<file path="config.mk">
export PLATFORM = ihp-sg13g2
export DESIGN_NAME = mac_array_ctrl_flat
export DESIGN_NICKNAME = d
export VERILOG_FILES = /design/src/rtl/mac_array_ctrl_if.sv /design/src/rtl/mac_array_ctrl.sv /design/src/flat_wrapper.sv
export SDC_FILE = /design/constraint.sdc
export NUM_CORES = 1
export LEC_CHECK = 0
export BUFFER_PORTS_ARGS = -buffer_cell sg13g2_buf_2
export CORE_MARGIN = 20
export CORE_UTILIZATION = 50
export DETAILED_ROUTE_END_ITERATION = 12
export GPL_ROUTABILITY_DRIVEN = 0
export PLACE_DENSITY = 0.91
export SLEW_MARGIN = 25
export SYNTH_ARGS = -nofsm -noshare
export SYNTH_HDL_FRONTEND = slang
export SYNTH_SLANG_ARGS = --single-unit
</file>
<file path="constraint.sdc">
create_clock -name clk -period 1.6 [get_ports clk]
set_input_delay 0.32 -clock clk [delete_from_list [all_inputs] [get_ports clk]]
set_output_delay 0.32 -clock clk [all_outputs]
set_load 0.01 [all_outputs]
</file>
<file path="src/rtl/mac_array_ctrl_if.sv">
// Job, operand, mac_array and result signals of mac_array_ctrl.
// slave: the controller; master: scheduler/mac_array/writeback side.
interface mac_array_ctrl_if #(
  parameter int NUM_MAC   = 4,
  parameter int IN_WIDTH  = 8,
  parameter int ACC_WIDTH = 16,
  parameter int LEN_WIDTH = 8
);
  logic                         start;
  logic [LEN_WIDTH-1:0]         len;
  logic [NUM_MAC*ACC_WIDTH-1:0] bias;
  logic                         in_valid;
  logic                         in_ready;
  logic [NUM_MAC*IN_WIDTH-1:0]  in_a;
  logic [NUM_MAC*IN_WIDTH-1:0]  in_b;
  logic                         mac_en;
  logic [NUM_MAC*IN_WIDTH-1:0]  mac_a;
  logic [NUM_MAC*IN_WIDTH-1:0]  mac_b;
  logic [NUM_MAC*ACC_WIDTH-1:0] mac_acc_in;
  logic [NUM_MAC*ACC_WIDTH-1:0] mac_acc_out;
  logic                         out_valid;
  logic                         out_ready;
  logic [NUM_MAC*ACC_WIDTH-1:0] out_acc;
  logic                         busy;

  modport slave (
    input  start, len, bias, in_valid, in_a, in_b, mac_acc_out, out_ready,
    output in_ready, mac_en, mac_a, mac_b, mac_acc_in, out_valid, out_acc, busy
  );

  modport master (
    output start, len, bias, in_valid, in_a, in_b, mac_acc_out, out_ready,
    input  in_ready, mac_en, mac_a, mac_b, mac_acc_in, out_valid, out_acc, busy
  );
endinterface

</file>
<file path="src/rtl/mac_array_ctrl.sv">
// Dot-product job sequencer for mac_array; optional ReLU on output via MAC_ARRAY_CTRL_RELU_EN.
// Latency: 1 + len*(PIPE_LAT+2) cycles from start to out_valid; one beat per PIPE_LAT+2 cycles.
// Backpressure: in_ready only in ISSUE (stalls on in_valid low); result held while out_ready low.
module mac_array_ctrl #(
  parameter int NUM_MAC   = 4,
  parameter int IN_WIDTH  = 8,
  parameter int ACC_WIDTH = 16,
  parameter int LEN_WIDTH = 8,
  parameter int PIPE_LAT  = 2
) (
  input logic             clk,
  input logic             rst,
  mac_array_ctrl_if.slave bus
);
  localparam int LAT_W = $clog2(PIPE_LAT + 2);
  localparam logic [LAT_W-1:0] LAT_LAST = LAT_W'(PIPE_LAT);

  typedef enum logic [1:0] {IDLE, ISSUE, EXEC, DONE} state_t;

  state_t                       state_q, state_d;
  logic [LEN_WIDTH-1:0]         cnt_q;
  logic [LAT_W-1:0]             lat_q;
  logic [NUM_MAC*ACC_WIDTH-1:0] acc_q;
  logic [NUM_MAC*IN_WIDTH-1:0]  mac_a_q, mac_b_q;
  logic [NUM_MAC*ACC_WIDTH-1:0] mac_acc_in_q;
  logic [NUM_MAC*ACC_WIDTH-1:0] out_acc_d;

  always_comb begin
    state_d      = state_q;
    bus.in_ready  = 1'b0;
    bus.mac_en    = 1'b0;
    bus.out_valid = 1'b0;
    bus.busy      = (state_q != IDLE);
    case (state_q)
      IDLE: begin
        if (bus.start) state_d = (bus.len != '0) ? ISSUE : DONE;
      end
      ISSUE: begin
        bus.in_ready = 1'b1;
        if (bus.in_valid) state_d = EXEC;
      end
      EXEC: begin
        bus.mac_en = 1'b1;
        if (lat_q == LAT_LAST) state_d = (cnt_q != '0) ? ISSUE : DONE;
      end
      DONE: begin
        bus.out_valid = 1'b1;
        if (bus.out_ready) state_d = IDLE;
      end
      default: state_d = IDLE;
    endcase
  end

  always_ff @(posedge clk) begin
    if (rst) begin
      state_q      <= IDLE;
      cnt_q        <= '0;
      lat_q        <= '0;
      acc_q        <= '0;
      mac_a_q      <= '0;
      mac_b_q      <= '0;
      mac_acc_in_q <= '0;
    end else begin
      state_q <= state_d;
      case (state_q)
        IDLE: begin
          if (bus.start) begin
            cnt_q <= bus.len;
            acc_q <= bus.bias;
          end
        end
        ISSUE: begin
          if (bus.in_valid) begin
            mac_a_q      <= bus.in_a;
            mac_b_q      <= bus.in_b;
            mac_acc_in_q <= acc_q;
            cnt_q        <= cnt_q - LEN_WIDTH'(1);
            lat_q        <= '0;
          end
        end
        EXEC: begin
          lat_q <= lat_q + LAT_W'(1);
          // mac_array result has settled by the final EXEC cycle
          if (lat_q == LAT_LAST) acc_q <= bus.mac_acc_out;
        end
        default: ;
      endcase
    end
  end

  always_comb begin
    out_acc_d = acc_q;
`ifdef MAC_ARRAY_CTRL_RELU_EN
    for (int l = 0; l < NUM_MAC; l++) begin
      if (acc_q[l*ACC_WIDTH + ACC_WIDTH-1]) out_acc_d[l*ACC_WIDTH +: ACC_WIDTH] = '0;
    end
`else
`endif
  end

  assign bus.mac_a      = mac_a_q;
  assign bus.mac_b      = mac_b_q;
  assign bus.mac_acc_in = mac_acc_in_q;
  assign bus.out_acc    = out_acc_d;
endmodule

</file>
<file path="src/flat_wrapper.sv">
// flat-port wrapper written by rule: the top's interface ports become plain ports
module mac_array_ctrl_flat 
#(
  parameter int NUM_MAC   = 4,
  parameter int IN_WIDTH  = 8,
  parameter int ACC_WIDTH = 16,
  parameter int LEN_WIDTH = 8,
  parameter int PIPE_LAT  = 2
)
  (clk, rst, bus_start, bus_len, bus_bias, bus_in_valid, bus_in_a, bus_in_b, bus_mac_acc_out, bus_out_ready, bus_in_ready, bus_mac_en, bus_mac_a, bus_mac_b, bus_mac_acc_in, bus_out_valid, bus_out_acc, bus_busy);
  mac_array_ctrl_if #(.NUM_MAC(NUM_MAC), .IN_WIDTH(IN_WIDTH), .ACC_WIDTH(ACC_WIDTH), .LEN_WIDTH(LEN_WIDTH)) bus_i ();
  input logic clk;
  input logic rst;
  input wire logic [$bits(bus_i.start)-1:0] bus_start;
  input wire logic [$bits(bus_i.len)-1:0] bus_len;
  input wire logic [$bits(bus_i.bias)-1:0] bus_bias;
  input wire logic [$bits(bus_i.in_valid)-1:0] bus_in_valid;
  input wire logic [$bits(bus_i.in_a)-1:0] bus_in_a;
  input wire logic [$bits(bus_i.in_b)-1:0] bus_in_b;
  input wire logic [$bits(bus_i.mac_acc_out)-1:0] bus_mac_acc_out;
  input wire logic [$bits(bus_i.out_ready)-1:0] bus_out_ready;
  output wire logic [$bits(bus_i.in_ready)-1:0] bus_in_ready;
  output wire logic [$bits(bus_i.mac_en)-1:0] bus_mac_en;
  output wire logic [$bits(bus_i.mac_a)-1:0] bus_mac_a;
  output wire logic [$bits(bus_i.mac_b)-1:0] bus_mac_b;
  output wire logic [$bits(bus_i.mac_acc_in)-1:0] bus_mac_acc_in;
  output wire logic [$bits(bus_i.out_valid)-1:0] bus_out_valid;
  output wire logic [$bits(bus_i.out_acc)-1:0] bus_out_acc;
  output wire logic [$bits(bus_i.busy)-1:0] bus_busy;
  assign bus_i.start = bus_start;
  assign bus_i.len = bus_len;
  assign bus_i.bias = bus_bias;
  assign bus_i.in_valid = bus_in_valid;
  assign bus_i.in_a = bus_in_a;
  assign bus_i.in_b = bus_in_b;
  assign bus_i.mac_acc_out = bus_mac_acc_out;
  assign bus_i.out_ready = bus_out_ready;
  assign bus_in_ready = bus_i.in_ready;
  assign bus_mac_en = bus_i.mac_en;
  assign bus_mac_a = bus_i.mac_a;
  assign bus_mac_b = bus_i.mac_b;
  assign bus_mac_acc_in = bus_i.mac_acc_in;
  assign bus_out_valid = bus_i.out_valid;
  assign bus_out_acc = bus_i.out_acc;
  assign bus_busy = bus_i.busy;
  mac_array_ctrl #(.NUM_MAC(NUM_MAC), .IN_WIDTH(IN_WIDTH), .ACC_WIDTH(ACC_WIDTH), .LEN_WIDTH(LEN_WIDTH), .PIPE_LAT(PIPE_LAT)) u_core (.clk(clk), .rst(rst), .bus(bus_i));
endmodule
</file>
==> results.py, run 1 <==
metrics = {
    "finish": {
        "area_delta_synth_final_pct": 32.0,
        "nNetsFinal": 1913,
        "finalInstanceArea_mm2": 0.0252,
        "antenna_cells": 0,
        "instances_no_fill": 1709,
        "drive_above_1_share": 0.390,
    },
    "clocking": {
        "clk_path_buf_depth": 3,
        "h-tree-depth": 2,
        "tritoncts": "done",
        "clkSlewWorstSetupHoldPaths_ns": 0.03,
        "clock_latency_ns": 0.30,
        "clock_sinks": 204,
        "cts_root_buffer": "buf_8",
        "cts_buffers": 31,
        "hold_buffers": 0,
    },
    "sta": {
        "setup_tns_ns": 0,
        "drv_fanout": 0,
        "slew_headroom": 0.857,
        "fmax_ghz": 0.684,
        "tightest_slew_ns": 0.359,
        "setup_viol": 0,
        "hold_viol_final": 0,
        "fin_crit_ns": 1.46,
        "post-route-period-util": 0.914,
        "rsz0062_at_grt": "false",
        "slew_viol_final": 0,
        "clock_skew_ns": 0.00894,
    },
    "die": {
        "tap_cells": 0,
        "die_w_um": 235,
        "fp.dieArea_mm2": 0.0554,
        "initial_core_util": 0.518,
        "io_pins": 401,
        "die_y_um": 235,
        "placeableCoreArea_mm2": 0.0368,
        "core.rowCount": 50,
    },
    "setup_path": {
        "worstPathRequired_ns": 1.78,
        "cp.arrival_ns": 1.64,
        "crit_fanout": 8,
        "cp-end-kind": "flop",
        "r2r_slack_ns": 0.14,
        "r2r_start": "u_core.state_q[0]",
        "start_kind": "flop",
        "reg2reg_to": "u_core.bus.mac_acc_in[28]",
        "worstRegToRegCells": 10,
        "crit_type": "reg2reg",
    },
    "routing": {
        "drt-initial-drc-count": 703,
        "vias": 8999,
        "postRouteWirelength_mm": 47.1,
        "via_per_inst": 5.27,
        "drt_first_pass_iters": 4,
        "wl_per_cell_um": 27.5,
        "drt.antenna.violating_nets": 0,
        "route.detailed.drc": 0,
    },
    "power_and_ir_drop": {
        "ir_drop_mv": 8.83,
        "power_density_mw_per_mm2": 530,
        "p_leak_nw": 906,
    },
    "placement": {
        "portBuffers": 400,
        "hpwl_mm": 39.3,
        "placed_cells": 1672,
        "placed_area_mm2": 0.0238,
    },
    "flow_run": {
        "maxCapViolCount": 0,
    },
    "grt": {
        "track_usage": 0.109,
        "grt.overflow.total": 0,
        "grt_start_max_net_pins": 9,
        "grt_pass1_vias": 9415,
        "grt_pass1_wl_mm": 69.3,
        "antenna_found_initial": 0,
    },
    "logic_synthesis": {
        "ys_warn_count": 1,
        "synth_seq_cells": 204,
        "yosysSeqAreaShare": 0.523,
        "syn_inst": 1015,
        "ys.flop_type": "dfrbpq_1",
        "syn_area_mm2": 0.0191,
        "ys_types": 32,
        "avgSynthCellArea_um2": 18.8,
    },
    "hold_path": {
        "hold_end": "u_core.bus.mac_a[28]",
        "min_path_type": "in2reg",
        "min_delay_path_depth": 3,
        "min_from": "bus_in_a[28]",
    },
    "run_status": {
        "status": "complete, no violations",
    },
}
-- layout by cell type, fill, tap and decap left out, types with 4 or more instances in the layout --
cell and count:
buf_2 417, and2_1 4, nand2b_1 4, mux2_1 68, o21ai_1 14, nor2_1 135, buf_8 14, dfrbpq_1 204
tiehi 204, buf_16 29, inv_1 5, nand2_2 100, nor3_1 69, buf_1 111, nand2_1 164, a21oi_2 100
a21oi_1 43
-- layer usage --
layer | part of all wire | wire length, µm | track usage | vias to the layer above
Metal5 | 0 | 0 | 0 | -
Metal4 | 0.034 | 1600 | 0.00586 | 0
Metal3 | 0.42 | 19600 | 0.160 | 223
Metal2 | 0.55 | 25900 | 0.284 | 4076
Metal1 | - | - | - | 4700
-- timing repair --
item                                    4_1_cts  5_1_grt
endpoints found under the hold margin         0        0
setup buffers                                 0        3
endpoints found under the setup margin        0       17
resized for setup                             0        2
-- kinds of logic after synthesis --
kind of cell | count (synthesis) | share of synthesized area
buffers and inverters | 88 | 0.0881
other | 1 | 0.000380
muxes | 68 | 0.0646
AOI/OAI and AO/OA | 163 | 0.107
DFF | 204 | 0.523
and+or+nand+nor | 491 | 0.216
-- worst max-delay path by stage --
| stage | start | endpoint | slack, ns | cells after the start |
|---|---|---|---|---|
| 2_1_floorplan | u_core.state_q[1] | u_core.bus.mac_acc_in[22] | 0.51 | 10 |
| 3_3_place_gp | u_core.state_q[0] | u_core.bus.mac_acc_in[29] | 0.19 | 7 |
| 3_5_place_dp | u_core.state_q[0] | u_core.bus.mac_acc_in[36] | 0.06 | 9 |
| 4_1_cts | u_core.state_q[1] | bus_mac_en | 0.01 | 6 |
| 5_1_grt | u_core.state_q[1] | bus_mac_en | 0.05 | 6 |
| 6_report | u_core.state_q[0] | u_core.bus.mac_acc_in[28] | 0.14 | 10 |
-- flip-flops by register name, indices dropped and copies added (netlist names) --
signal / flops
u_core.bus.mac_a: 32
u_core.bus.out_acc: 64
u_core.bus.mac_acc_in: 64
u_core.state_q: 2
u_core.bus.mac_b: 32
u_core.lat_q: 2
u_core.cnt_q: 8
-- area by class of cell --
class	instances	area, µm²
tie cells	204	1480
inverters	7	68.9
fillers	1715	11600
flip-flops and latches	204	9990
clock buffers	33	1390
repair buffers	538	4850
multi-input cells	722	7410
clock inverters	1	10.9
-- stage by stage --
stage / util / total power, mW / setup slack [ns] / hold WS (ns)
2_1_floorplan: - / 8.58 / 0.511 / 0.284
4_1_cts: 0.683 / 13.4 / 0.0131 / 0.163
3_3_place_gp: 0.645 / 9.07 / 0.193 / 0.285
5_1_grt: 0.684 / 13.7 / 0.0484 / 0.159
3_5_place_dp: 0.645 / 9.13 / 0.0589 / 0.291
6_report: 0.684 / 13.4 / 0.137 / 0.182
-- worst max-delay path, cell delays in order, from the launching register on --
cell and delay, ns:
dfrbpq_1 0.24, nand2b_2 0.06, buf_8 0.09, inv_16 0.03, nand2_1 0.09, buf_8 0.10
buf_1 0.21, buf_1 0.19, buf_2 0.16, nand2_1 0.10, a21oi_2 0.07
-- synth_stat cells (9+ instances only) --
cell type	n	area [µm²]
nand2_1	164	1190
dfrbpq_1	204	9990
a21oi_1	43	390
nor2_1	135	980
mux2_1	68	1230
buf_4	9	131
a21oi_2	100	1450
nand2_2	100	1090
buf_2	10	90.7
buf_1	23	167
nor3_1	69	626
o21ai_1	14	127
buf_16	14	635
buf_8	25	590
-- report_power, final --
group	total (mW)	switching, mW	internal (mW)
clock network	4.25	1.49	2.76
logic	1.60	0.874	0.723
registers	7.50	0.174	7.33
total	13.4	2.54	10.8
(Power assumes the default switching activity.)
==> inputs of run 2 (changes only) <==
--- a/config.mk
+++ b/config.mk
@@ -6,10 +6,10 @@
 export NUM_CORES = 1
 export LEC_CHECK = 0
 export BUFFER_PORTS_ARGS = -buffer_cell sg13g2_buf_2
-export CORE_MARGIN = 20
 export CORE_UTILIZATION = 50
 export DETAILED_ROUTE_END_ITERATION = 12
 export GPL_ROUTABILITY_DRIVEN = 0
+export HOLD_SLACK_MARGIN = 0.05
 export PLACE_DENSITY = 0.91
 export SLEW_MARGIN = 25
 export SYNTH_ARGS = -nofsm -noshare
==> run 2 against run 1 <==
Against the previous run:
- setup slack better by 0.050 ns
- register-to-register slack better by 0.05 ns
- maximum frequency up 3.6%
- clock skew down 0.0056 ns
- final cell count down 0.64%
- power down 0.30%
- core utilization down 1.6 points
==> results.py, run 2 (synthesis gave the netlist of run 1 again) <==
metrics = {
    "run_status": {
        "status": "complete, no violations",
    },
    "die": {
        "placeableCoreArea_mm2": 0.0376,
        "io_pins": 401,
        "initial_core_util": 0.508,
        "die_y_um": 230,
        "tap_cells": 0,
        "die_w_um": 230,
        "fp.dieArea_mm2": 0.0531,
        "core.rowCount": 51,
    },
    "finish": {
        "final_common_cell": "buf_2",
        "finalInstanceArea_mm2": 0.0251,
        "antenna_cells": 0,
        "area_delta_synth_final_pct": 31.5,
        "drive_above_1_share": 0.396,
        "nNetsFinal": 1902,
        "mostFrequentLayoutCells": "420 x buf_2, 204 x dfrbpq_1, 204 x tiehi",
    },
    "power_and_ir_drop": {
        "power_density_mw_per_mm2": 530,
        "p_leak_nw": 964,
        "seq_power_share": 0.564,
        "clockPowerShare": 0.317,
        "p_switching_mw": 2.50,
        "p_int_mw": 10.8,
        "switching_share": 0.187,
        "ir_drop_mv": 13.8,
        "p_comb_frac": 0.120,
    },
    "sta": {
        "rsz0062_at_grt": "false",
        "setup_viol": 0,
        "fin_crit_ns": 1.41,
        "drv_fanout": 0,
        "hold-worst-slack_ns": 0.188,
        "post-route-period-util": 0.883,
        "slew_headroom": 0.859,
        "slew_viol_final": 0,
        "fmax_ghz": 0.708,
        "setup_tns_ns": 0,
        "tightest_slew_ns": 0.355,
        "hold_viol_final": 0,
        "clock_skew_ns": 0.00330,
    },
    "grt": {
        "grt_pass1_wl_mm": 67.3,
        "grt.overflow.total": 0,
        "track_usage": 0.108,
        "grt_pass1_vias": 9232,
        "antenna_found_initial": 0,
        "grt_start_max_net_pins": 9,
    },
    "placement": {
        "portBuffers": 400,
        "placed_area_mm2": 0.0237,
        "hpwl_mm": 37.1,
    },
    "clocking": {
        "h-tree-depth": 2,
        "clk_path_buf_depth": 3,
        "clkSlewWorstSetupHoldPaths_ns": 0.03,
        "clock_sinks": 204,
        "tritoncts": "done",
        "clock_latency_ns": 0.30,
        "cts_root_buffer": "buf_8",
        "cts_resized": 0,
        "cts_buffers": 31,
        "hold_buffers": 0,
        "cts_setup_buffers": 0,
    },
    "routing": {
        "route.metal3.wl_mm": 18.7,
        "via_per_inst": 5.27,
        "wl_per_cell_um": 26.5,
        "drt.antenna.violating_nets": 0,
        "drt-initial-drc-count": 623,
        "routed.top_layer": "Metal4",
        "drt_first_pass_iters": 4,
        "wl_metal2_mm": 25.1,
        "vias": 8956,
        "route.detailed.drc": 0,
        "postRouteWirelength_mm": 45.0,
        "wl_metal4_mm": 1.14,
    },
    "setup_path": {
        "r2r_start": "u_core.state_q[1]",
        "worstPathRequired_ns": 1.77,
        "r2r_slack_ns": 0.19,
        "crit_type": "reg2reg",
        "worstRegToRegCells": 9,
        "crit_fanout": 8,
        "cp.arrival_ns": 1.59,
        "crit_end": "u_core.bus.mac_acc_in[8]",
        "start_kind": "flop",
        "critPathLaunch": "u_core.state_q[1]",
        "reg2reg_to": "u_core.bus.mac_acc_in[8]",
        "cp-end-kind": "flop",
    },
    "hold_path": {
        "min_path_type": "in2reg",
    },
    "flow_run": {
        "maxCapViolCount": 0,
    },
}
-- run 2: area by class of cell --
type                            instances  area, µm²
Timing Repair Buffer                  527       4750
Fill cell                            1756      12500
Clock inverter                          1       10.9
Sequential cell                       204       9990
Multi-Input combinational cell        722       7420
Inverter                                7       68.9
Tie cell                              204       1480
Clock buffer                           33       1390
-- run 2: power groups by stage --
stage / clock network, mW / registers [mW] / logic (mW)
final: 4.22 / 7.50 / 1.59
after global routing: 4.44 / 7.53 / 1.74
after CTS: 4.25 / 7.50 / 1.58
after detailed placement: 0 / 7.56 / 1.57
after global placement: 0 / 7.54 / 1.53
after floorplan: 0 / 7.57 / 1.02
-- run 2: worst max-delay path, cell delays in order (launching register included) --
cell and delay [ns]:
dfrbpq_1 0.21, nand2b_2 0.26, inv_16 0.05, nand2_1 0.13
buf_8 0.13, buf_2 0.13, buf_2 0.10, buf_1 0.15
nand2_1 0.07, a21oi_1 0.07
-- run 2: metrics by stage --
step                worst slack, ns   util  power [mW]  cells
floorplan                     0.511      -        8.58   1218
global placement              0.140  0.631        9.07   1663
detailed placement           0.0733  0.631        9.13   1664
CTS                          0.0405  0.668        13.3   1698
global route                 0.0720  0.668        13.7   1698
finish                        0.187  0.668        13.3   1698
-- run 2: metal layers --
metal / track usage / up-vias
Metal4: 0.00155 / 0
Metal5: 0 / -
Metal2: 0.286 / 4075
Metal3: 0.159 / 201
Metal1: - / 4680
-- run 2: worst min-delay path by stage --
stage / from / endpoint / depth (start not counted)
floorplan: u_core.lat_q[1] / u_core.lat_q[1] / 2
global placement: u_core.bus.mac_b[23] / u_core.bus.mac_b[23] / 2
detailed placement: u_core.bus.mac_b[24] / u_core.bus.mac_b[24] / 2
CTS: bus_in_b[10] / u_core.bus.mac_b[10] / 3
global route: bus_in_b[31] / u_core.bus.mac_b[31] / 3
finish: bus_in_b[1] / u_core.bus.mac_b[1] / 3
==> inputs of run 3 (changes only) <==
--- a/config.mk
+++ b/config.mk
@@ -5,12 +5,13 @@
 export SDC_FILE = /design/constraint.sdc
 export NUM_CORES = 1
 export LEC_CHECK = 0
+export ABC_AREA = 1
 export BUFFER_PORTS_ARGS = -buffer_cell sg13g2_buf_2
 export CORE_UTILIZATION = 50
 export DETAILED_ROUTE_END_ITERATION = 12
 export GPL_ROUTABILITY_DRIVEN = 0
 export HOLD_SLACK_MARGIN = 0.05
-export PLACE_DENSITY = 0.91
+export PLACE_DENSITY = 0.93
 export SLEW_MARGIN = 25
 export SYNTH_ARGS = -nofsm -noshare
 export SYNTH_HDL_FRONTEND = slang
==> run 3 against run 2 <==
Against the previous run:
- setup slack gained 0.019 ns
- largest cell class unchanged
- flip-flop and latch count is the same
- sequential share of layout area up 2.2 points
- maximum frequency up 1.4%
- die area decreased by 8.7%
- combinational power grew to 3.2 times the previous value
- critical path type unchanged
==> results.py, run 3 <==
metrics = {
    "run_status": {
        "status": "complete, no violations",
    },
    "power_and_ir_drop": {
        "switching_share": 0.279,
        "p_int_mw": 13.8,
        "seq_power_share": 0.513,
        "p_comb_frac": 0.265,
        "power_density_mw_per_mm2": 805,
        "p_switching_mw": 5.34,
        "ir_drop_mv": 9.47,
        "clockPowerShare": 0.222,
        "p_leak_nw": 787,
    },
    "grt": {
        "grt_pass1_vias": 9202,
        "top_usage_layer": "Metal2",
        "gr-usage-metal3": 0.181,
        "track_usage": 0.122,
        "grt_pass1_wl_mm": 68.0,
        "grt.metal4_usage": 0.00127,
        "antenna_found_initial": 0,
        "grt.overflow.total": 0,
        "grt_start_max_net_pins": 9,
        "grt_use_metal2": 0.320,
    },
    "setup_path": {
        "cp.arrival_ns": 1.53,
        "crit_chain": "inv_2 -> nor2_2 -> nand2_1 -> buf_4 -> buf_1 -> buf_1 -> o21ai_1 -> a21oi_1",
        "cp_top_family": "buffers and inverters",
        "cpPeakStageDelay_ns": 0.25,
        "path_buf_inv": 4,
        "start_kind": "flop",
        "cp-end-kind": "flop",
        "crit_type": "reg2reg",
        "crit_fanout": 8,
        "r2r_slack_ns": 0.21,
        "worst_path_max_delay_cell": "dfrbpq_1",
        "path_common_cell": "buf_1",
        "worstPathRequired_ns": 1.74,
    },
    "logic_synthesis": {
        "ys.flop_type": "dfrbpq_1",
        "synth_seq_cells": 204,
        "syn_area_mm2": 0.0171,
        "yosysMostFrequentCell": "a21oi_1",
        "avgSynthCellArea_um2": 16.7,
        "ys_warn_count": 1,
        "ys_types": 27,
        "synth_common_cells": "267 x a21oi_1, 204 x dfrbpq_1, 202 x o21ai_1, 141 x inv_1, 64 x nor2b_1",
        "yosysSeqAreaShare": 0.583,
        "yosysTopAreaCell": "dfrbpq_1",
        "synth_top_area_share": 0.583,
        "synthTopCellsByArea": "dfrbpq_1 58%, a21oi_1 14%, o21ai_1 11%",
        "syn_inst": 1025,
    },
    "finish": {
        "area_delta_synth_final_pct": 38.8,
        "antenna_cells": 0,
        "nNetsFinal": 1925,
        "drive_above_1_share": 0.274,
        "instances_no_fill": 1721,
        "final_common_cell": "buf_2",
        "mostFrequentLayoutCells": "417 x buf_2, 267 x a21oi_1, 204 x dfrbpq_1, 204 x tiehi, 202 x o21ai_1",
    },
    "clocking": {
        "clkSlewWorstSetupHoldPaths_ns": 0.03,
        "clock_sinks": 204,
        "clk_path_buf_depth": 3,
        "tritoncts": "done",
        "cts_buffers": 31,
        "clock_latency_ns": 0.30,
        "h-tree-depth": 2,
        "cts_resized": 0,
        "cts_root_buffer": "buf_8",
        "cts_setup_buffers": 0,
        "hold_buffers": 0,
    },
    "sta": {
        "fin_crit_ns": 1.39,
        "hold_viol_final": 0,
        "slew_viol_final": 0,
        "tightest_slew_ns": 0.216,
        "setup_tns_ns": 0,
        "clock_skew_ns": 0.00607,
        "fmax_ghz": 0.717,
        "slew_headroom": 0.914,
        "post-route-period-util": 0.871,
        "setup_viol": 0,
        "drv_fanout": 0,
        "rsz0062_at_grt": "false",
    },
    "routing": {
        "drt_first_pass_iters": 5,
        "drt-initial-drc-count": 693,
        "vias": 9435,
        "route.detailed.drc": 0,
        "via_per_inst": 5.48,
        "drt.antenna.violating_nets": 0,
        "wl_per_cell_um": 27.0,
        "postRouteWirelength_mm": 46.4,
    },
    "placement": {
        "portBuffers": 400,
        "hpwl_mm": 36.9,
        "placed_cells": 1687,
    },
    "die": {
        "tap_cells": 0,
        "die_w_um": 220,
        "die_y_um": 220,
        "core.rowCount": 48,
        "io_pins": 401,
        "initial_core_util": 0.511,
        "placeableCoreArea_mm2": 0.0335,
        "fp.dieArea_mm2": 0.0485,
    },
    "flow_run": {
        "maxCapViolCount": 0,
    },
    "hold_path": {
        "min_path_type": "in2reg",
    },
}
run 3: changes by cell type in the layout (fill, tap and decap cells not counted), sizes merged, moves of 61 or more:
cell,change
nor3,-66
mux2,-68
o21ai,+188
nor2,-121
nand2,-241
a21oi,+127
inv,+139
nor2b,+61
run 3: final timing paths:
check	from	end	depth (start not counted)
min reg2reg	u_core.bus.mac_b[9]	u_core.bus.mac_b[9]	2
max	u_core.state_q[0]	u_core.bus.mac_a[1]	8
max reg2reg	u_core.state_q[0]	u_core.bus.mac_a[1]	8
min	rst	u_core.cnt_q[7]	2
run 3: power by group through the flow:
| stage | clock [mW] | combinational (mW) | sequential, mW |
|---|---|---|---|
| global placement | 0 | 4.75 | 9.80 |
| global route | 4.46 | 5.56 | 9.94 |
| finish | 4.26 | 5.07 | 9.83 |
| detailed placement | 0 | 4.95 | 9.87 |
| CTS | 4.29 | 5.02 | 9.82 |
| floorplan | 0 | 2.90 | 9.95 |
run 3: layer usage:
layer / vias to the layer above / share of wire / routed length [µm]
Metal1: 4777 / - / -
Metal2: 4279 / 0.53 / 24800
Metal3: 379 / 0.42 / 19600
Metal4: 0 / 0.044 / 2050
Metal5: - / 0 / 0
run 3: kinds of logic (layout without fill, tap and decap cells):
kind of cell,count (synthesis),in the layout,synth area share
simple gates,117,117,0.0603
other cells,1,204,0.000423
compound gates,475,475,0.253
flops,204,204,0.583
buf+inv,228,721,0.103
run 3: layout make-up:
type,instances,area [µm²]
clock buffers,33,1390
clock inverters,1,10.9
repair buffers,541,4740
flip-flops and latches,204,9990
inverters,146,811
tie cells,204,1480
fillers,1494,9740
multi-input cells,592,5370
run 3: stage by stage:
| step | area [µm²] | utilization | setup WS (ns) | hold WS, ns | power, mW |
|---|---|---|---|---|---|
| floorplan | 18600 | - | 0.570 | 0.278 | 12.9 |
| global placement | 22400 | 0.668 | 0.332 | 0.273 | 14.5 |
| detailed placement | 22400 | 0.668 | 0.252 | 0.278 | 14.8 |
| CTS | 23800 | 0.710 | 0.242 | 0.208 | 19.1 |
| global route | 23800 | 0.710 | 0.0727 | 0.210 | 20.0 |
| finish | 23800 | 0.710 | 0.206 | 0.221 | 19.2 |
